## src/rtl/i2c_pkg.sv

```systemverilog
// ----------------------------------------------------------------------------
// i2c_pkg
// Types and constants shared by the I2C memory slave and its storage.
//   slv_state_e     : one-hot slave state encoding
//   I2C_ADDR_WIDTH  : default received address width (7)
//   I2C_DATA_WIDTH  : default data byte width (8)
//   max_int()       : elaboration-time helper for sizing counters
// ----------------------------------------------------------------------------
package i2c_pkg;

  localparam int I2C_ADDR_WIDTH = 7;
  localparam int I2C_DATA_WIDTH = 8;

  typedef enum logic [7:0] {
    IDLE  = 8'b0000_0001,
    ADDR  = 8'b0000_0010,
    RW    = 8'b0000_0100,
    ACK_A = 8'b0000_1000,
    WDATA = 8'b0001_0000,
    ACK_D = 8'b0010_0000,
    RDATA = 8'b0100_0000,
    STOP  = 8'b1000_0000
  } slv_state_e;

  function automatic int max_int(input int a, input int b);
    return (a > b) ? a : b;
  endfunction

endpackage

```

## src/rtl/i2c_slv_mem.sv

```systemverilog
// ----------------------------------------------------------------------------
// i2c_slv_mem
// Byte storage behind the I2C slave: MEM_DEPTH x DATA_WIDTH, synchronous
// write, combinational read. Contents are deliberately not reset.
// Optional feature macro: I2C_SLV_READ_EN adds the read port.
// Ports:
//   clk      in   write clock
//   we_i     in   write enable for this cycle
//   addr_i   in   location index
//   wdata_i  in   write data
//   rdata_o  out  read data (only with I2C_SLV_READ_EN)
// ----------------------------------------------------------------------------
module i2c_slv_mem
  import i2c_pkg::*;
#(
  parameter int DATA_WIDTH = I2C_DATA_WIDTH,
  parameter int MEM_DEPTH  = 128,
  parameter int IDX_W      = $clog2(MEM_DEPTH)
) (
  input  logic                  clk,
  input  logic                  we_i,
  input  logic [IDX_W-1:0]      addr_i,
  input  logic [DATA_WIDTH-1:0] wdata_i
`ifdef I2C_SLV_READ_EN
  ,
  output logic [DATA_WIDTH-1:0] rdata_o
`endif
);

  logic [DATA_WIDTH-1:0] mem_q [0:MEM_DEPTH-1];

  // Synchronous write port.
  always_ff @(posedge clk) begin
    if (we_i) begin
      mem_q[addr_i] <= wdata_i;
    end
  end

`ifdef I2C_SLV_READ_EN
  assign rdata_o = mem_q[addr_i];
`endif

endmodule

```

## src/rtl/i2c_mem_slave.sv

```systemverilog
// ----------------------------------------------------------------------------
// i2c_mem_slave
// Simplified I2C-style memory slave. SCL is clk during a transfer. After a
// start (SDA high then low while idle) it receives an LSB-first address and
// an R/W bit (1 = write), acknowledges in-range addresses, then either
// receives a data byte and commits it, or (with I2C_SLV_READ_EN) returns
// the stored byte LSB-first. Without I2C_SLV_READ_EN every read is NACKed.
// Ports:
//   clk      in   clock, all sampling on the rising edge
//   reset_n  in   synchronous active-low reset
//   S_EN     in   slave enable, low aborts to IDLE
//   SDA_IN   in   serial data from the master
//   ack_n    out  active-low acknowledge
//   SDA_OUT  out  read data bit (idles high)
//   sda_oe   out  high while SDA_OUT carries read data
//   wr_done  out  one-cycle pulse after a byte is committed
//   busy     out  high whenever the slave is not idle
// ----------------------------------------------------------------------------
module i2c_mem_slave
  import i2c_pkg::*;
#(
  parameter int ADDR_WIDTH = I2C_ADDR_WIDTH,
  parameter int DATA_WIDTH = I2C_DATA_WIDTH,
  parameter int MEM_DEPTH  = 128
) (
  input  logic clk,
  input  logic reset_n,
  input  logic S_EN,
  input  logic SDA_IN,
  output logic ack_n,
  output logic SDA_OUT,
  output logic sda_oe,
  output logic wr_done,
  output logic busy
);

  localparam int IDX_W = $clog2(MEM_DEPTH);
  localparam int CNT_W = $clog2(max_int(ADDR_WIDTH, DATA_WIDTH));
  localparam logic [ADDR_WIDTH:0]  DEPTH_C    = (ADDR_WIDTH+1)'(MEM_DEPTH);
  localparam logic [CNT_W-1:0]     ADDR_LAST  = CNT_W'(ADDR_WIDTH - 1);
  localparam logic [CNT_W-1:0]     DATA_LAST  = CNT_W'(DATA_WIDTH - 1);

  slv_state_e              state_q;
  logic [CNT_W-1:0]        cnt_q;
  logic [ADDR_WIDTH-1:0]   addr_q;
  // Holds the first DATA_WIDTH-1 bits; the last bit is taken straight from
  // SDA_IN so the commit can happen on the edge that samples it.
  logic [DATA_WIDTH-2:0]   data_q;
  logic                    rw_q;
  logic                    sda_q;
  logic                    ack_n_q;
  logic                    sda_out_q;
  logic                    sda_oe_q;
  logic                    wr_done_q;
  logic                    busy_q;

  logic                    addr_ok_s;
  logic                    we_s;
  logic [DATA_WIDTH-1:0]   wdata_s;
  logic [IDX_W-1:0]        idx_s;
`ifdef I2C_SLV_READ_EN
  logic [DATA_WIDTH-1:0]   rdata_s;
`endif

  assign addr_ok_s = ({1'b0, addr_q} < DEPTH_C);
  assign idx_s     = addr_q[IDX_W-1:0];
  assign wdata_s   = {SDA_IN, data_q};
  // Reset and enable gate the write so an aborted transfer never commits.
  assign we_s      = reset_n && S_EN && (state_q == WDATA) && (cnt_q == DATA_LAST);

  i2c_slv_mem #(
    .DATA_WIDTH (DATA_WIDTH),
    .MEM_DEPTH  (MEM_DEPTH),
    .IDX_W      (IDX_W)
  ) u_mem (
    .clk     (clk),
    .we_i    (we_s),
    .addr_i  (idx_s),
    .wdata_i (wdata_s)
`ifdef I2C_SLV_READ_EN
    ,
    .rdata_o (rdata_s)
`endif
  );

  // Slave FSM with its registered outputs and shift registers.
  always_ff @(posedge clk) begin
    if (!reset_n) begin
      state_q   <= IDLE;
      cnt_q     <= '0;
      addr_q    <= '0;
      data_q    <= '0;
      rw_q      <= 1'b0;
      sda_q     <= 1'b1;
      ack_n_q   <= 1'b1;
      sda_out_q <= 1'b1;
      sda_oe_q  <= 1'b0;
      wr_done_q <= 1'b0;
      busy_q    <= 1'b0;
    end else if (!S_EN) begin
      state_q   <= IDLE;
      cnt_q     <= '0;
      sda_q     <= SDA_IN;
      ack_n_q   <= 1'b1;
      sda_out_q <= 1'b1;
      sda_oe_q  <= 1'b0;
      wr_done_q <= 1'b0;
      busy_q    <= 1'b0;
    end else begin
      sda_q     <= SDA_IN;
      wr_done_q <= 1'b0;
      case (state_q)
        IDLE: begin
          // An unknown SDA_IN makes this condition non-true, so X is never a start.
          if (sda_q && !SDA_IN) begin
            state_q <= ADDR;
            cnt_q   <= '0;
            busy_q  <= 1'b1;
          end else begin
            busy_q  <= 1'b0;
          end
        end
        ADDR: begin
          addr_q <= {SDA_IN, addr_q[ADDR_WIDTH-1:1]};
          if (cnt_q == ADDR_LAST) begin
            state_q <= RW;
            cnt_q   <= '0;
          end else begin
            cnt_q   <= cnt_q + CNT_W'(1);
          end
        end
        RW: begin
          rw_q  <= SDA_IN;
          cnt_q <= '0;
`ifdef I2C_SLV_READ_EN
          if (addr_ok_s) begin
`else
          if (addr_ok_s && SDA_IN) begin
`endif
            state_q <= ACK_A;
            ack_n_q <= 1'b0;
          end else begin
            state_q <= STOP;
          end
        end
        ACK_A: begin
          ack_n_q <= 1'b1;
          cnt_q   <= '0;
          if (rw_q) begin
            state_q <= WDATA;
          end else begin
`ifdef I2C_SLV_READ_EN
            state_q   <= RDATA;
            sda_oe_q  <= 1'b1;
            sda_out_q <= rdata_s[0];
            data_q    <= rdata_s[DATA_WIDTH-1:1];
`else
            state_q   <= STOP;
`endif
          end
        end
        WDATA: begin
          data_q <= {SDA_IN, data_q[DATA_WIDTH-2:1]};
          if (cnt_q == DATA_LAST) begin
            state_q   <= ACK_D;
            cnt_q     <= '0;
            ack_n_q   <= 1'b0;
            wr_done_q <= 1'b1;
          end else begin
            cnt_q     <= cnt_q + CNT_W'(1);
          end
        end
        ACK_D: begin
          state_q <= STOP;
          cnt_q   <= '0;
          ack_n_q <= 1'b1;
        end
`ifdef I2C_SLV_READ_EN
        RDATA: begin
          if (cnt_q == DATA_LAST) begin
            state_q   <= STOP;
            cnt_q     <= '0;
            sda_oe_q  <= 1'b0;
            sda_out_q <= 1'b1;
          end else begin
            cnt_q     <= cnt_q + CNT_W'(1);
            sda_out_q <= data_q[0];
            data_q    <= {1'b0, data_q[DATA_WIDTH-2:1]};
          end
        end
`endif
        STOP: begin
          if (SDA_IN) begin
            state_q <= IDLE;
            busy_q  <= 1'b0;
          end else begin
            busy_q  <= 1'b1;
          end
        end
        default: begin
          state_q   <= IDLE;
          cnt_q     <= '0;
          ack_n_q   <= 1'b1;
          sda_out_q <= 1'b1;
          sda_oe_q  <= 1'b0;
          busy_q    <= 1'b0;
        end
      endcase
    end
  end

  assign ack_n   = ack_n_q;
  assign SDA_OUT = sda_out_q;
  assign sda_oe  = sda_oe_q;
  assign wr_done = wr_done_q;
  assign busy    = busy_q;

endmodule

```

## config.mk

```make
export PLATFORM = ihp-sg13g2
export DESIGN_NAME = i2c_mem_slave
export DESIGN_NICKNAME = d
export VERILOG_FILES = /design/src/rtl/i2c_pkg.sv /design/src/rtl/i2c_slv_mem.sv /design/src/rtl/i2c_mem_slave.sv
export SDC_FILE = /design/constraint.sdc
export NUM_CORES = 1
export LEC_CHECK = 0
export BUFFER_PORTS_ARGS = -buffer_cell sg13g2_buf_4
export CAP_MARGIN = 30
export CORE_AREA = 18 18 81 84
export CTS_CLUSTER_DIAMETER = 80
export DETAILED_ROUTE_END_ITERATION = 10
export DIE_AREA = 0 0 99 102
export PLACE_DENSITY = 0.66
export SLEW_MARGIN = 10
export SYNTH_ARGS = -nofsm -noshare
export SYNTH_HDL_FRONTEND = slang
export SYNTH_SLANG_ARGS = --single-unit
```

## constraint.sdc

```tcl
create_clock -name clk -period 2.5 [get_ports clk]
set_input_delay 0 -clock clk [delete_from_list [all_inputs] [get_ports clk]]
set_output_delay 0 -clock clk [all_outputs]
set_load 0.1 [all_outputs]
```

==> impl_results.rst, run 1 <==
.. list-table::
   :header-rows: 1

   * - Metric
     - Value
   * - Outcome
     - completed
   * - Root Buffer Master
     - buf_2
   * - Starting Density
     - 0.4244
   * - Final global-route overflow total
     - 0
   * - Area of the mapped netlist
     - between 1500 and 2000 um2
   * - Number of iterations in the first detailed-routing pass
     - 4
   * - Number of maximum-capacitance constraint violations
     - 0
   * - Final cycle utilization of the critical path
     - 0.4915
   * - Worst slew margin relative to its limit
     - 0.8782
   * - Hold_ws
     - just over 60 ps
   * - Via density per instance
     - 5.971
   * - Endpoint kind of the worst setup timing path
     - flip-flop
   * - Final setup vio count
     - 0
   * - Setup Total Neg Slack
     - 0 ps
   * - CP arrival
     - ~1300 ps
   * - Max-fanout violation count
     - 0
   * - Cell taking the most area after synthesis
     - dfrbpq_1
   * - Synthesized instance count
     - ~110
   * - H-Tree Depth
     - 2
   * - Post_cts resized
     - 0
   * - Area Growth Syn to Fin
     - 14.07%
   * - Fraction of post-synthesis cell area in the top cell type by area
     - 0.4318
   * - Total power density per cell area
     - approximately 240 nW/um2
   * - Clock transition at the register clock pins on the worst setup and hold paths after CTS
     - approximately 50 ps
   * - Final antenna diode count
     - 0
   * - Floorplan die height
     - around 100 um
   * - RSZ-0062 raised after global routing
     - false
   * - Cells taking the most area after synthesis
     - dfrbpq_1, nand2b_1, nand3b_1
   * - # rows
     - 17
   * - Final non-filler cell total
     - about 140
   * - Standard cell core area
     - between 4000 and 5000 um2
   * - Unique masters post-synth
     - 31
   * - Number of global-route vias before repair
     - about 850
   * - Width of the die
     - about 99 um
   * - Routability cong.
     - about 0.47
   * - Flip-flop and latch count after synthesis
     - 15
   * - Die area
     - a little over 10000 um2
   * - Maximum number of pins on one net before global-route repair
     - 9
   * - Post-route standard cell area excluding fillers
     - between 1500 and 2000 um2
   * - Placed Instance Area
     - 1858 um2
   * - Cells along the critical path
     - buf_1 -> nor4_2 -> nand3_1 -> nor2b_1 -> nor2_1 -> a21o_1
   * - Global-route wire length before repair
     - just under 5 mm
   * - Buffers from clock root to sink, at most
     - 2
   * - Hpwl dp
     - 2.213 mm
   * - Number of clock sinks seen by CTS
     - 15
   * - Setup Skew
     - roughly 11 ps
   * - Count of unresolved DRC violations after routing
     - 0
   * - CP max stage cell
     - dfrbpq_1
   * - Source-to-sink clock delay at the later pin of the worst-skew pair
     - 190 ps
   * - Synth Warn #
     - 1
   * - Least-Margin Pin Slew
     - ~310 ps
   * - Routed vias
     - 830
   * - Top cell types by occurrence after synthesis
     - dfrbpq_1, nand2_1, nand2b_1
   * - Num ports
     - 9
   * - Share of post-route cells with drive strength above 1
     - 0.1079
   * - Worst min-delay path category
     - in2reg
   * - # placed instances
     - 131
   * - Drt total wl
     - about 2.9 mm
   * - Critical Setup Path Class
     - reg2reg
   * - Critical path required time
     - 2570 ps
   * - Final critical delay including setup and external delays
     - between 1000 and 1500 ps
   * - Inserted Clock Buffers
     - 5
   * - Startpoint type of the worst setup path
     - flip-flop
   * - Largest fanout of any net on the critical path
     - 8
   * - Synthesized area per cell
     - approximately 15 um2
   * - Largest stage delay on the critical path
     - 210 ps
   * - Antenna-violating nets left
     - 0
   * - Fraction of the yosys area taken by sequential cells
     - 0.4318
   * - Count leader, synth
     - dfrbpq_1
   * - Maximum operating frequency
     - a little over 0.8 GHz
   * - Number of antenna violations at the first check in global routing
     - 0
   * - Net count reported at finish
     - 144
   * - TritonCTS clock tree
     - built
   * - Maximum vdd drop
     - 2181 uV
   * - Final-report hold violation count
     - 0
   * - Dominant synthesized flop cell
     - dfrbpq_1
   * - Number of port buffers
     - 6
   * - Initial drt markers
     - 74
   * - Wirelength per Cell
     - between 20 and 25 um
   * - Global-route usage over all layers
     - 0.04579
   * - Leak pwr
     - roughly 130 nW
   * - Tapcells inserted
     - 0
   * - Pins Over Slew Limit
     - 0
## critical path: cells and delay by family, from the launching register on
kind | cells | cell delay (ps)
AND/OR/NAND/NOR | 4 | 620
flip-flops | 1 | 210
buffers and inverters | 1 | 170
AO/OA/AOI/OAI | 1 | 120
## final cells by class
type / count / area [um2]
inverters: 6 / 32.66
repair buffers: 12 / 148.8
multi-input cells: 83 / 851.0
fillers: 253 / 2068
clock inverters: 1 / 5.443
flip-flops and latches: 15 / 734.8
clock buffers: 5 / 45.36
tie cells: 17 / 123.4
## power by group
group	total (mW)	switching, mW	internal (mW)
sequential	0.324	0.00169	0.322
clock	0.0976	0.0567	0.0407
combinational	0.0442	0.0285	0.0156
## timing repair
item / in CTS / in global routing
hold buffers: 2 / 0
setup buffers: 0 / 0
endpoints found under the hold margin: 3 / 0
## kinds of logic after synthesis
logic type,count (synthesis),synth area share
flops,15,0.4318
xor+xnor,2,0.01706
simple gates,60,0.3454
other cells,2,0.008529
mux,2,0.02132
buf+inv,12,0.05970
compound gates,19,0.1162
## worst paths after layout
check,start,end,slack [ps],cells past startpoint
worst max-delay path,state_q[1],cnt_q[1],1270,6
worst min-delay path,SDA_IN,state_q[3],60,3
worst max register to register,state_q[1],cnt_q[1],1270,6
worst min register to register,busy,busy,340,2
## placed cells by master, fill, tap and decap left out, types with 2 or more instances in the layout
cell type / count
mux2_1: 2
nor3_1: 6
or2_1: 2
nor2b_1: 7
buf_1: 4
buf_2: 5
dfrbpq_1: 15
nand3b_1: 5
inv_1: 7
a21o_1: 2
nand3_1: 5
nand2b_1: 8
a21oi_1: 7
nor4_2: 2
buf_4: 6
nor4_1: 2
o21ai_1: 6
tiehi: 16
nand2_1: 8
nor2_1: 7
nand4_1: 4
a221oi_1: 3
dlygate4sd3_1: 2
## metrics by stage
step	util	setup slack [ps]	total power, mW
floorplan	-	1502	0.3624
detailed placement	0.4633	1313	0.3699
global route	0.4842	1162	0.4876
finish	0.4842	1271	0.4658
CTS	0.4842	1281	0.4682
global placement	0.4633	1285	0.3697
## state kept, by name, summed over array words and instances (netlist names)
signal   cells
state_q      7
ack_n        1
busy         1
rw_q         1
sda_q        1
wr_done      1
cnt_q        3
## layer usage
layer	global-route usage	wire length [um]	up-vias
Metal3	0.07321	1266	14
Metal5	0	0	-
Metal1	-	-	438
Metal4	0	87	0
Metal2	0.1138	1534	378
Power figures use the tool's default switching activity.
==> inputs of run 2 (changes only) <==
- PLACE_DENSITY: 0.66 -> 0.69
- clock period: 2.5 -> 1.1 ns (I/O delays scaled with it)
==> run 2 against run 1 <==
Routed wire length rose by 17%; die area did not move; register-to-register slack got worse by 1300 ps; via count rose by 7.5%; flip-flop and latch count did not move; critical path type unchanged; highest routed layer unchanged.
==> impl_results.rst, run 2 (synthesized netlist as in run 1, its figures left out) <==
.. list-table::
   :header-rows: 1

   * - Metric
     - Value
   * - Routability cong.
     - 0.4742 (was 0.4715)
   * - Largest registers
     - state_q: 7 flops, cnt_q: 3 flops (unchanged)
   * - Floorplan die height
     - 102 um (unchanged)
   * - Worst min-delay path category
     - in2reg (unchanged)
   * - Antenna-violating nets left
     - 0 (unchanged)
   * - TritonCTS clock tree
     - built (unchanged)
   * - Final critical delay including setup and external delays
     - 1086 ps (was 1229 ps)
   * - Placed Instance Area
     - 1949 um2 (was 1858 um2)
   * - Hold path depth
     - 3 (unchanged)
   * - Number of global-route vias before repair
     - 871 (was 848)
   * - Width of the die
     - 99 um (unchanged)
   * - Number of flip-flops in the largest register
     - 7 (unchanged)
   * - Final cell utilization of the core
     - 0.5357 (was 0.4842)
   * - Die area
     - 10100 um2 (unchanged)
   * - # rows
     - 17 (unchanged)
   * - Post-route standard cell area excluding fillers
     - 2148 um2 (was 1941 um2)
   * - Post-placement setup slack
     - 25.39 ps (was 1313 ps)
   * - Critical path required time
     - 1170 ps (was 2570 ps)
   * - Root Buffer Master
     - buf_2 (unchanged)
   * - Starting Density
     - 0.4244 (unchanged)
   * - Total power density per cell area
     - 502.7 nW/um2 (was 239.9 nW/um2)
   * - Via density per instance
     - 5.646 (was 5.971)
   * - FF-to-FF Start
     - state_q[3] (was state_q[1])
   * - Pins Over Slew Limit
     - 0 (unchanged)
   * - Worst Hold Path EP
     - state_q[3] (unchanged)
   * - Hpwl dp
     - 2.277 mm (was 2.213 mm)
   * - Maximum number of pins on one net before global-route repair
     - 9 (unchanged)
   * - Final-report hold violation count
     - 0 (unchanged)
   * - Num ports
     - 9 (unchanged)
   * - Final antenna diode count
     - 0 (unchanged)
   * - Number of maximum-capacitance constraint violations
     - 0 (unchanged)
   * - Maximum vdd drop
     - 5053 uV (was 2181 uV)
   * - Fill cell instance count of the final layout
     - 228 (was 253)
   * - Standard cell core area
     - 4010 um2 (unchanged)
   * - Worst Hold Launch
     - SDA_IN (unchanged)
   * - Count of unresolved DRC violations after routing
     - 0 (unchanged)
   * - Global-route usage over all layers
     - 0.04892 (was 0.04579)
   * - Biggest register
     - state_q (unchanged)
   * - H-Tree Depth
     - 2 (unchanged)
   * - RSZ-0062 raised after global routing
     - true (was false)
   * - Area Growth Syn to Fin
     - 26.23% (was 14.07%)
   * - Number of port buffers
     - 6 (unchanged)
   * - Leading cell types in the layout, fill and taps excluded
     - tiehi, buf_1, buf_2 (was tiehi, dfrbpq_1, nand2b_1, nand2_1)
   * - Number of iterations in the first detailed-routing pass
     - 4 (unchanged)
   * - Outcome
     - completed (unchanged)
   * - Reg2reg path depth
     - 6 (unchanged)
   * - Max-fanout violation count
     - 0 (unchanged)
   * - Final setup vio count
     - 0 (unchanged)
   * - Drt total wl
     - 3.393 mm (was 2.888 mm)
   * - Inserted Clock Buffers
     - 5 (unchanged)
   * - Clock transition at the register clock pins on the worst setup and hold paths after CTS
     - 60 ps (was 50 ps)
   * - Post-route worst setup slack
     - 14.24 ps (was 1271 ps)
   * - R2r endpoint
     - cnt_q[2] (was cnt_q[1])
   * - Net count reported at finish
     - 163 (was 144)
   * - Source-to-sink clock delay at the later pin of the worst-skew pair
     - 200 ps (was 190 ps)
   * - CP arrival
     - 1160 ps (was 1290 ps)
   * - Worst slew margin relative to its limit
     - 0.9305 (was 0.8782)
   * - Final cycle utilization of the critical path
     - 0.9871 (was 0.4915)
   * - Reg2Reg Setup Slack
     - 10 ps (was 1270 ps)
   * - Number of antenna violations at the first check in global routing
     - 0 (unchanged)
   * - Routed vias
     - 892 (was 830)
   * - Startpoint type of the worst setup path
     - flip-flop (unchanged)
   * - Endpoint kind of the worst setup timing path
     - flip-flop (unchanged)
   * - Wirelength per Cell
     - 21.47 um (was 20.78 um)
   * - Critical Setup Path Class
     - reg2reg (unchanged)
   * - Leak pwr
     - 126.2 nW (was 134.6 nW)
   * - Buffers from clock root to sink, at most
     - 2 (unchanged)
   * - Hold_ws
     - 62.18 ps (was 62.22 ps)
   * - Number of clock sinks seen by CTS
     - 15 (unchanged)
   * - Largest fanout of any net on the critical path
     - 4 (was 8)
   * - Maximum operating frequency
     - 0.9210 GHz (was 0.8139 GHz)
   * - Share of post-route cells with drive strength above 1
     - 0.2152 (was 0.1079)
   * - Tapcells inserted
     - 0 (unchanged)
   * - Initial drt markers
     - 65 (was 74)
   * - Global-route wire length before repair
     - 5.234 mm (was 4.903 mm)
   * - Setup Skew
     - 15.88 ps (was 11.39 ps)
   * - Least-Margin Pin Slew
     - 174.3 ps (was 305.3 ps)
   * - Final global-route overflow total
     - 0 (unchanged)
-- run 2: changes by cell type in the layout (fill, tap and decap cells not counted) --
cell      previous run  this run
dfrbpq_2             0         8
buf_4                6         8
nor4_2               2         4
nor4_1               2         0
nor2_1               7         6
buf_2                5        10
buf_1                4        16
nor2_2               0         1
a21oi_1              7         6
dfrbpq_1            15         7
a21oi_2              0         1
-- run 2: worst max path at each step --
stage	startpoint	depth (start not counted)	slack, ps	endpoint
5_1_grt	state_q[3]	6	-50	cnt_q[2]
6_report	state_q[3]	6	10	cnt_q[2]
3_5_place_dp	state_q[0]	5	30	cnt_q[2]
4_1_cts	state_q[7]	7	40	ack_n
3_3_place_gp	state_q[5]	6	50	busy
2_1_floorplan	state_q[1]	5	100	cnt_q[1]
-- run 2: timing repair --
item,CTS,global route
endpoints found under the hold margin,3,0
setup buffers,2,5
cloned,0,0
pin swaps,2,4
endpoints found under the setup margin,1,8
resized for setup,0,15
hold buffers,2,0
-- run 2: critical path, stage by stage (launching register included) --
cell and delay, ps:
dfrbpq_2 210, nor3_2 170, buf_1 120, nand4_1 90, buf_4 110, a221oi_1 150
a21o_1 110
-- run 2: per-layer routing --
metal / vias to the layer above / wire [um] / GRT usage
Metal1: 477 / - / -
Metal2: 383 / 1828 / 0.1302
Metal3: 32 / 1362 / 0.06838
Metal4: 0 / 202 / 0.003761
Metal5: - / 0 / 0
-- run 2: final cells by class --
cell class,instances,area (um2),area share
tie cells,17,123.4,0.05743
multi-input cells,83,881.8,0.4105
flip-flops and latches,15,749.3,0.3488
clock inverters,1,5.443,0.002534
clock buffers,5,45.36,0.02111
inverters,6,32.66,0.01520
repair buffers,31,310.3,0.1444
-- run 2: through the flow --
stage	power (mW)	TNS, ps	std cells
floorplan	0.8236	0	127
global route	1.121	-72.52	158
finish	1.080	0	158
detailed placement	0.8413	0	143
CTS	1.076	0	153
global placement	0.8403	0	143
-- run 2: power breakdown --
group	internal, mW	switching [mW]
registers	0.734	0.00548
clock network	0.0929	0.143
logic	0.0382	0.0665
==> inputs of run 3 (changes only) <==
- ABC_AREA: default -> 1
- CAP_MARGIN: 30 -> 20
- PLACE_DENSITY: 0.69 -> 0.66
==> run 3 against run 2 <==
Cell count fell by 8.9%; core utilization fell by 6.5 points; worst setup slack improved by 67 ps.
==> impl_results.rst, run 3 <==
.. list-table::
   :header-rows: 1

   * - Metric
     - Value
   * - Wirelength per Cell
     - 17.62 um (was 21.47 um)
   * - Floorplan die height
     - 102 um (unchanged)
   * - Worst Hold Launch
     - SDA_IN (unchanged)
   * - Biggest register
     - state_q (unchanged)
   * - Die area
     - 10100 um2 (unchanged)
   * - FF-to-FF Start
     - state_q[1] (was state_q[3])
   * - Reg2Reg Setup Slack
     - 80 ps (was 10 ps)
   * - Width of the die
     - 99 um (unchanged)
   * - Pins Over Slew Limit
     - 0 (unchanged)
   * - Number of global-route vias before repair
     - 724 (was 871)
   * - Critical path required time
     - 1160 ps (was 1170 ps)
   * - Crit path top cell by count
     - nor2_2
   * - Max-fanout violation count
     - 0 (unchanged)
   * - Fraction of post-synthesis cell area in the top cell type by area
     - 0.4530 (was 0.4318)
   * - Initial drt markers
     - 53 (was 65)
   * - Hold path depth
     - 3 (unchanged)
   * - Worst slew margin relative to its limit
     - 0.9304 (was 0.9305)
   * - Routability cong.
     - 0.4932 (was 0.4742)
   * - Clock transition at the register clock pins on the worst setup and hold paths after CTS
     - 50 ps (was 60 ps)
   * - Reg2reg path depth
     - 8 (was 6)
   * - Top cell types by occurrence after synthesis
     - nand2_1, dfrbpq_1, inv_1, nand3_1, nor2_1 (was dfrbpq_1, nand2_1, nand2b_1)
   * - Root Buffer Master
     - buf_2 (unchanged)
   * - Worst min-delay path category
     - in2reg (unchanged)
   * - Unique masters post-synth
     - 24 (was 31)
   * - Num ports
     - 9 (unchanged)
   * - Maximum operating frequency
     - 0.9817 GHz (was 0.9210 GHz)
   * - Hold_ws
     - 46.12 ps (was 62.18 ps)
   * - Routed vias
     - 740 (was 892)
   * - Largest registers
     - state_q: 7 flops, cnt_q: 3 flops (unchanged)
   * - Maximum number of pins on one net before global-route repair
     - 7 (was 9)
   * - Area of the mapped netlist
     - 1622 um2 (was 1702 um2)
   * - Cell taking the most area after synthesis
     - dfrbpq_1 (unchanged)
   * - Synthesized instance count
     - 116 (was 112)
   * - Maximum vdd drop
     - 2576 uV (was 5053 uV)
   * - Largest stage delay on the critical path
     - 220 ps (was 210 ps)
   * - Net count reported at finish
     - 149 (was 163)
   * - Synth Warn #
     - 1 (unchanged)
   * - Final global-route overflow total
     - 0 (unchanged)
   * - Flip-flop and latch count after synthesis
     - 15 (unchanged)
   * - Final setup vio count
     - 0 (unchanged)
   * - Cells taking the most area after synthesis
     - dfrbpq_1, nand2_1, nor2_2 (was dfrbpq_1, nand2b_1, nand3b_1)
   * - Least-Margin Pin Slew
     - 174.6 ps (was 174.3 ps)
   * - Number of iterations in the first detailed-routing pass
     - 4 (unchanged)
   * - Metal4 Wirelength
     - 89 um (was 202 um)
   * - Global-route usage over all layers
     - 0.04109 (was 0.04892)
   * - Hpwl dp
     - 2.070 mm (was 2.277 mm)
   * - Number of maximum-capacitance constraint violations
     - 0 (unchanged)
   * - Endpoint kind of the worst setup timing path
     - flip-flop (unchanged)
   * - Total power density per cell area
     - 550.9 nW/um2 (was 502.7 nW/um2)
   * - Count of unresolved DRC violations after routing
     - 0 (unchanged)
   * - Buffers from clock root to sink, at most
     - 2 (unchanged)
   * - R2r endpoint
     - ack_n (was cnt_q[2])
   * - Number of clock sinks seen by CTS
     - 15 (unchanged)
   * - Post-route worst setup slack
     - 81.31 ps (was 14.24 ps)
   * - TritonCTS clock tree
     - built (unchanged)
   * - Share of post-route cells with drive strength above 1
     - 0.2431 (was 0.2152)
   * - Dominant synthesized flop cell
     - dfrbpq_1 (unchanged)
   * - Number of flip-flops in the largest register
     - 7 (unchanged)
   * - Tapcells inserted
     - 0 (unchanged)
   * - Inserted Clock Buffers
     - 5 (unchanged)
   * - Area Growth Syn to Fin
     - 16.44% (was 26.23%)
   * - Standard cell core area
     - 4010 um2 (unchanged)
   * - Fraction of the yosys area taken by sequential cells
     - 0.4530 (was 0.4318)
   * - Via density per instance
     - 5.139 (was 5.646)
   * - Drt total wl
     - 2.537 mm (was 3.393 mm)
   * - Synthesized area per cell
     - 13.98 um2 (was 15.20 um2)
   * - CP max stage cell
     - dfrbpq_1 (was dfrbpq_2)
   * - CP arrival
     - 1080 ps (was 1160 ps)
   * - Number of port buffers
     - 6 (unchanged)
   * - Global-route wire length before repair
     - 4.305 mm (was 5.234 mm)
   * - Startpoint type of the worst setup path
     - flip-flop (unchanged)
   * - Starting Density
     - 0.4045 (was 0.4244)
   * - Cells along the critical path
     - nor2_2 -> nand3_1 -> nor2_2 -> buf_1 -> nor2_2 -> nor2b_1 -> nor2_2 -> nand2_1 (was nor3_2 -> buf_1 -> nand4_1 -> buf_4 -> a221oi_1 -> a21o_1)
   * - Final-report hold violation count
     - 0 (unchanged)
   * - Setup Skew
     - 7.733 ps (was 15.88 ps)
   * - Leading cell types in the layout, fill and taps excluded
     - nand2_1, tiehi, dfrbpq_1 (was tiehi, buf_1, buf_2)
   * - Antenna-violating nets left
     - 0 (unchanged)
   * - Leak pwr
     - 136.4 nW (was 126.2 nW)
   * - Final antenna diode count
     - 0 (unchanged)
   * - Post-placement setup slack
     - 120.4 ps (was 25.39 ps)
   * - Largest fanout of any net on the critical path
     - 4 (unchanged)
   * - Final cycle utilization of the critical path
     - 0.9261 (was 0.9871)
   * - Count leader, synth
     - nand2_1 (was dfrbpq_1)
   * - Worst Hold Path EP
     - sda_q (was state_q[3])
   * - Source-to-sink clock delay at the later pin of the worst-skew pair
     - 180 ps (was 200 ps)
   * - Final critical delay including setup and external delays
     - 1019 ps (was 1086 ps)
   * - Amount of wire on Metal3 after detailed routing
     - 983 um (was 1.362 mm)
   * - # rows
     - 17 (unchanged)
   * - Critical Setup Path Class
     - reg2reg (unchanged)
   * - DRT Metal2 WL
     - 1.464 mm (was 1.828 mm)
   * - Outcome
     - completed (unchanged)
   * - H-Tree Depth
     - 2 (unchanged)
   * - Most common cell after layout, fill and taps aside
     - nand2_1
   * - Worst setup startpoint
     - state_q[1] (was state_q[3])
   * - Number of antenna violations at the first check in global routing
     - 0 (unchanged)
## run 3: changes by cell type after synthesis, sizes merged, moves of 4 or more
cell    before  now
nand2        8   29
nor2         7   19
inv          6   12
nand3        5   10
nand3b       5    0
o21ai        6    1
nand4        4    0
## run 3: what timing repair did
| item | 4_1_cts | 5_1_grt |
|---|---|---|
| resized for setup | 0 | 1 |
| hold endpoints to repair | 2 | 0 |
| hold buffers | 1 | 0 |
| setup endpoints to repair | 0 | 5 |
| setup buffers | 0 | 2 |
## run 3: area by class of cell
class	count	area (um2)
tie cells	17	123.4
flip-flops and latches	15	734.8
fillers	259	2121
clock buffers	5	45.36
inverters	12	72.58
repair buffers	10	125.2
clock inverters	1	5.443
multi-input cells	84	782.0
## run 3: cells by family (layout without fill, tap and decap cells)
kind of cell | Yosys count | in the layout | synth area share
buffers and inverters | 15 | 28 | 0.05817
AO/OA/AOI/OAI | 7 | 7 | 0.04025
AND/OR/NAND/NOR | 75 | 75 | 0.4217
XOR/XNOR | 2 | 2 | 0.01790
flip-flops | 15 | 15 | 0.4530
other | 2 | 17 | 0.008949
## run 3: worst max path at each step
stage / end / slack [ps]
2_1_floorplan: state_q[1] / 250
3_3_place_gp: state_q[1] / 150
3_5_place_dp: ack_n / 120
4_1_cts: ack_n / 90
5_1_grt: ack_n / -10
6_report: ack_n / 80
## run 3: stage by stage
stage / cell area (um2) / utilization / std cells / total power [mW] / setup TNS (ps)
6_report: 1889 / 0.4710 / 144 / 1.040 / 0
5_1_grt: 1889 / 0.4710 / 144 / 1.084 / -17.59
4_1_cts: 1871 / 0.4665 / 142 / 1.049 / 0
3_5_place_dp: 1804 / 0.4498 / 135 / 0.8362 / 0
3_3_place_gp: 1804 / 0.4498 / 135 / 0.8351 / 0
2_1_floorplan: 1731 / - / 131 / 0.8174 / 0
## run 3: critical path: cells and delay by family, from the launching register on
kind / cells / cell delay, ps
flip-flops: 1 / 220
buffers and inverters: 1 / 100
AND/OR/NAND/NOR: 7 / 590
## run 3: power by group
group,switching [mW],internal [mW]
sequential,0.00388,0.734
clock,0.118,0.0924
combinational,0.0650,0.0279
## run 3: metal layers
layer | up-vias | GRT usage | part of all wire
Metal2 | 299 | 0.1142 | 0.58
Metal5 | - | 0 | 0
Metal3 | 27 | 0.05611 | 0.39
Metal4 | 0 | 0 | 0.035
Metal1 | 414 | - | -
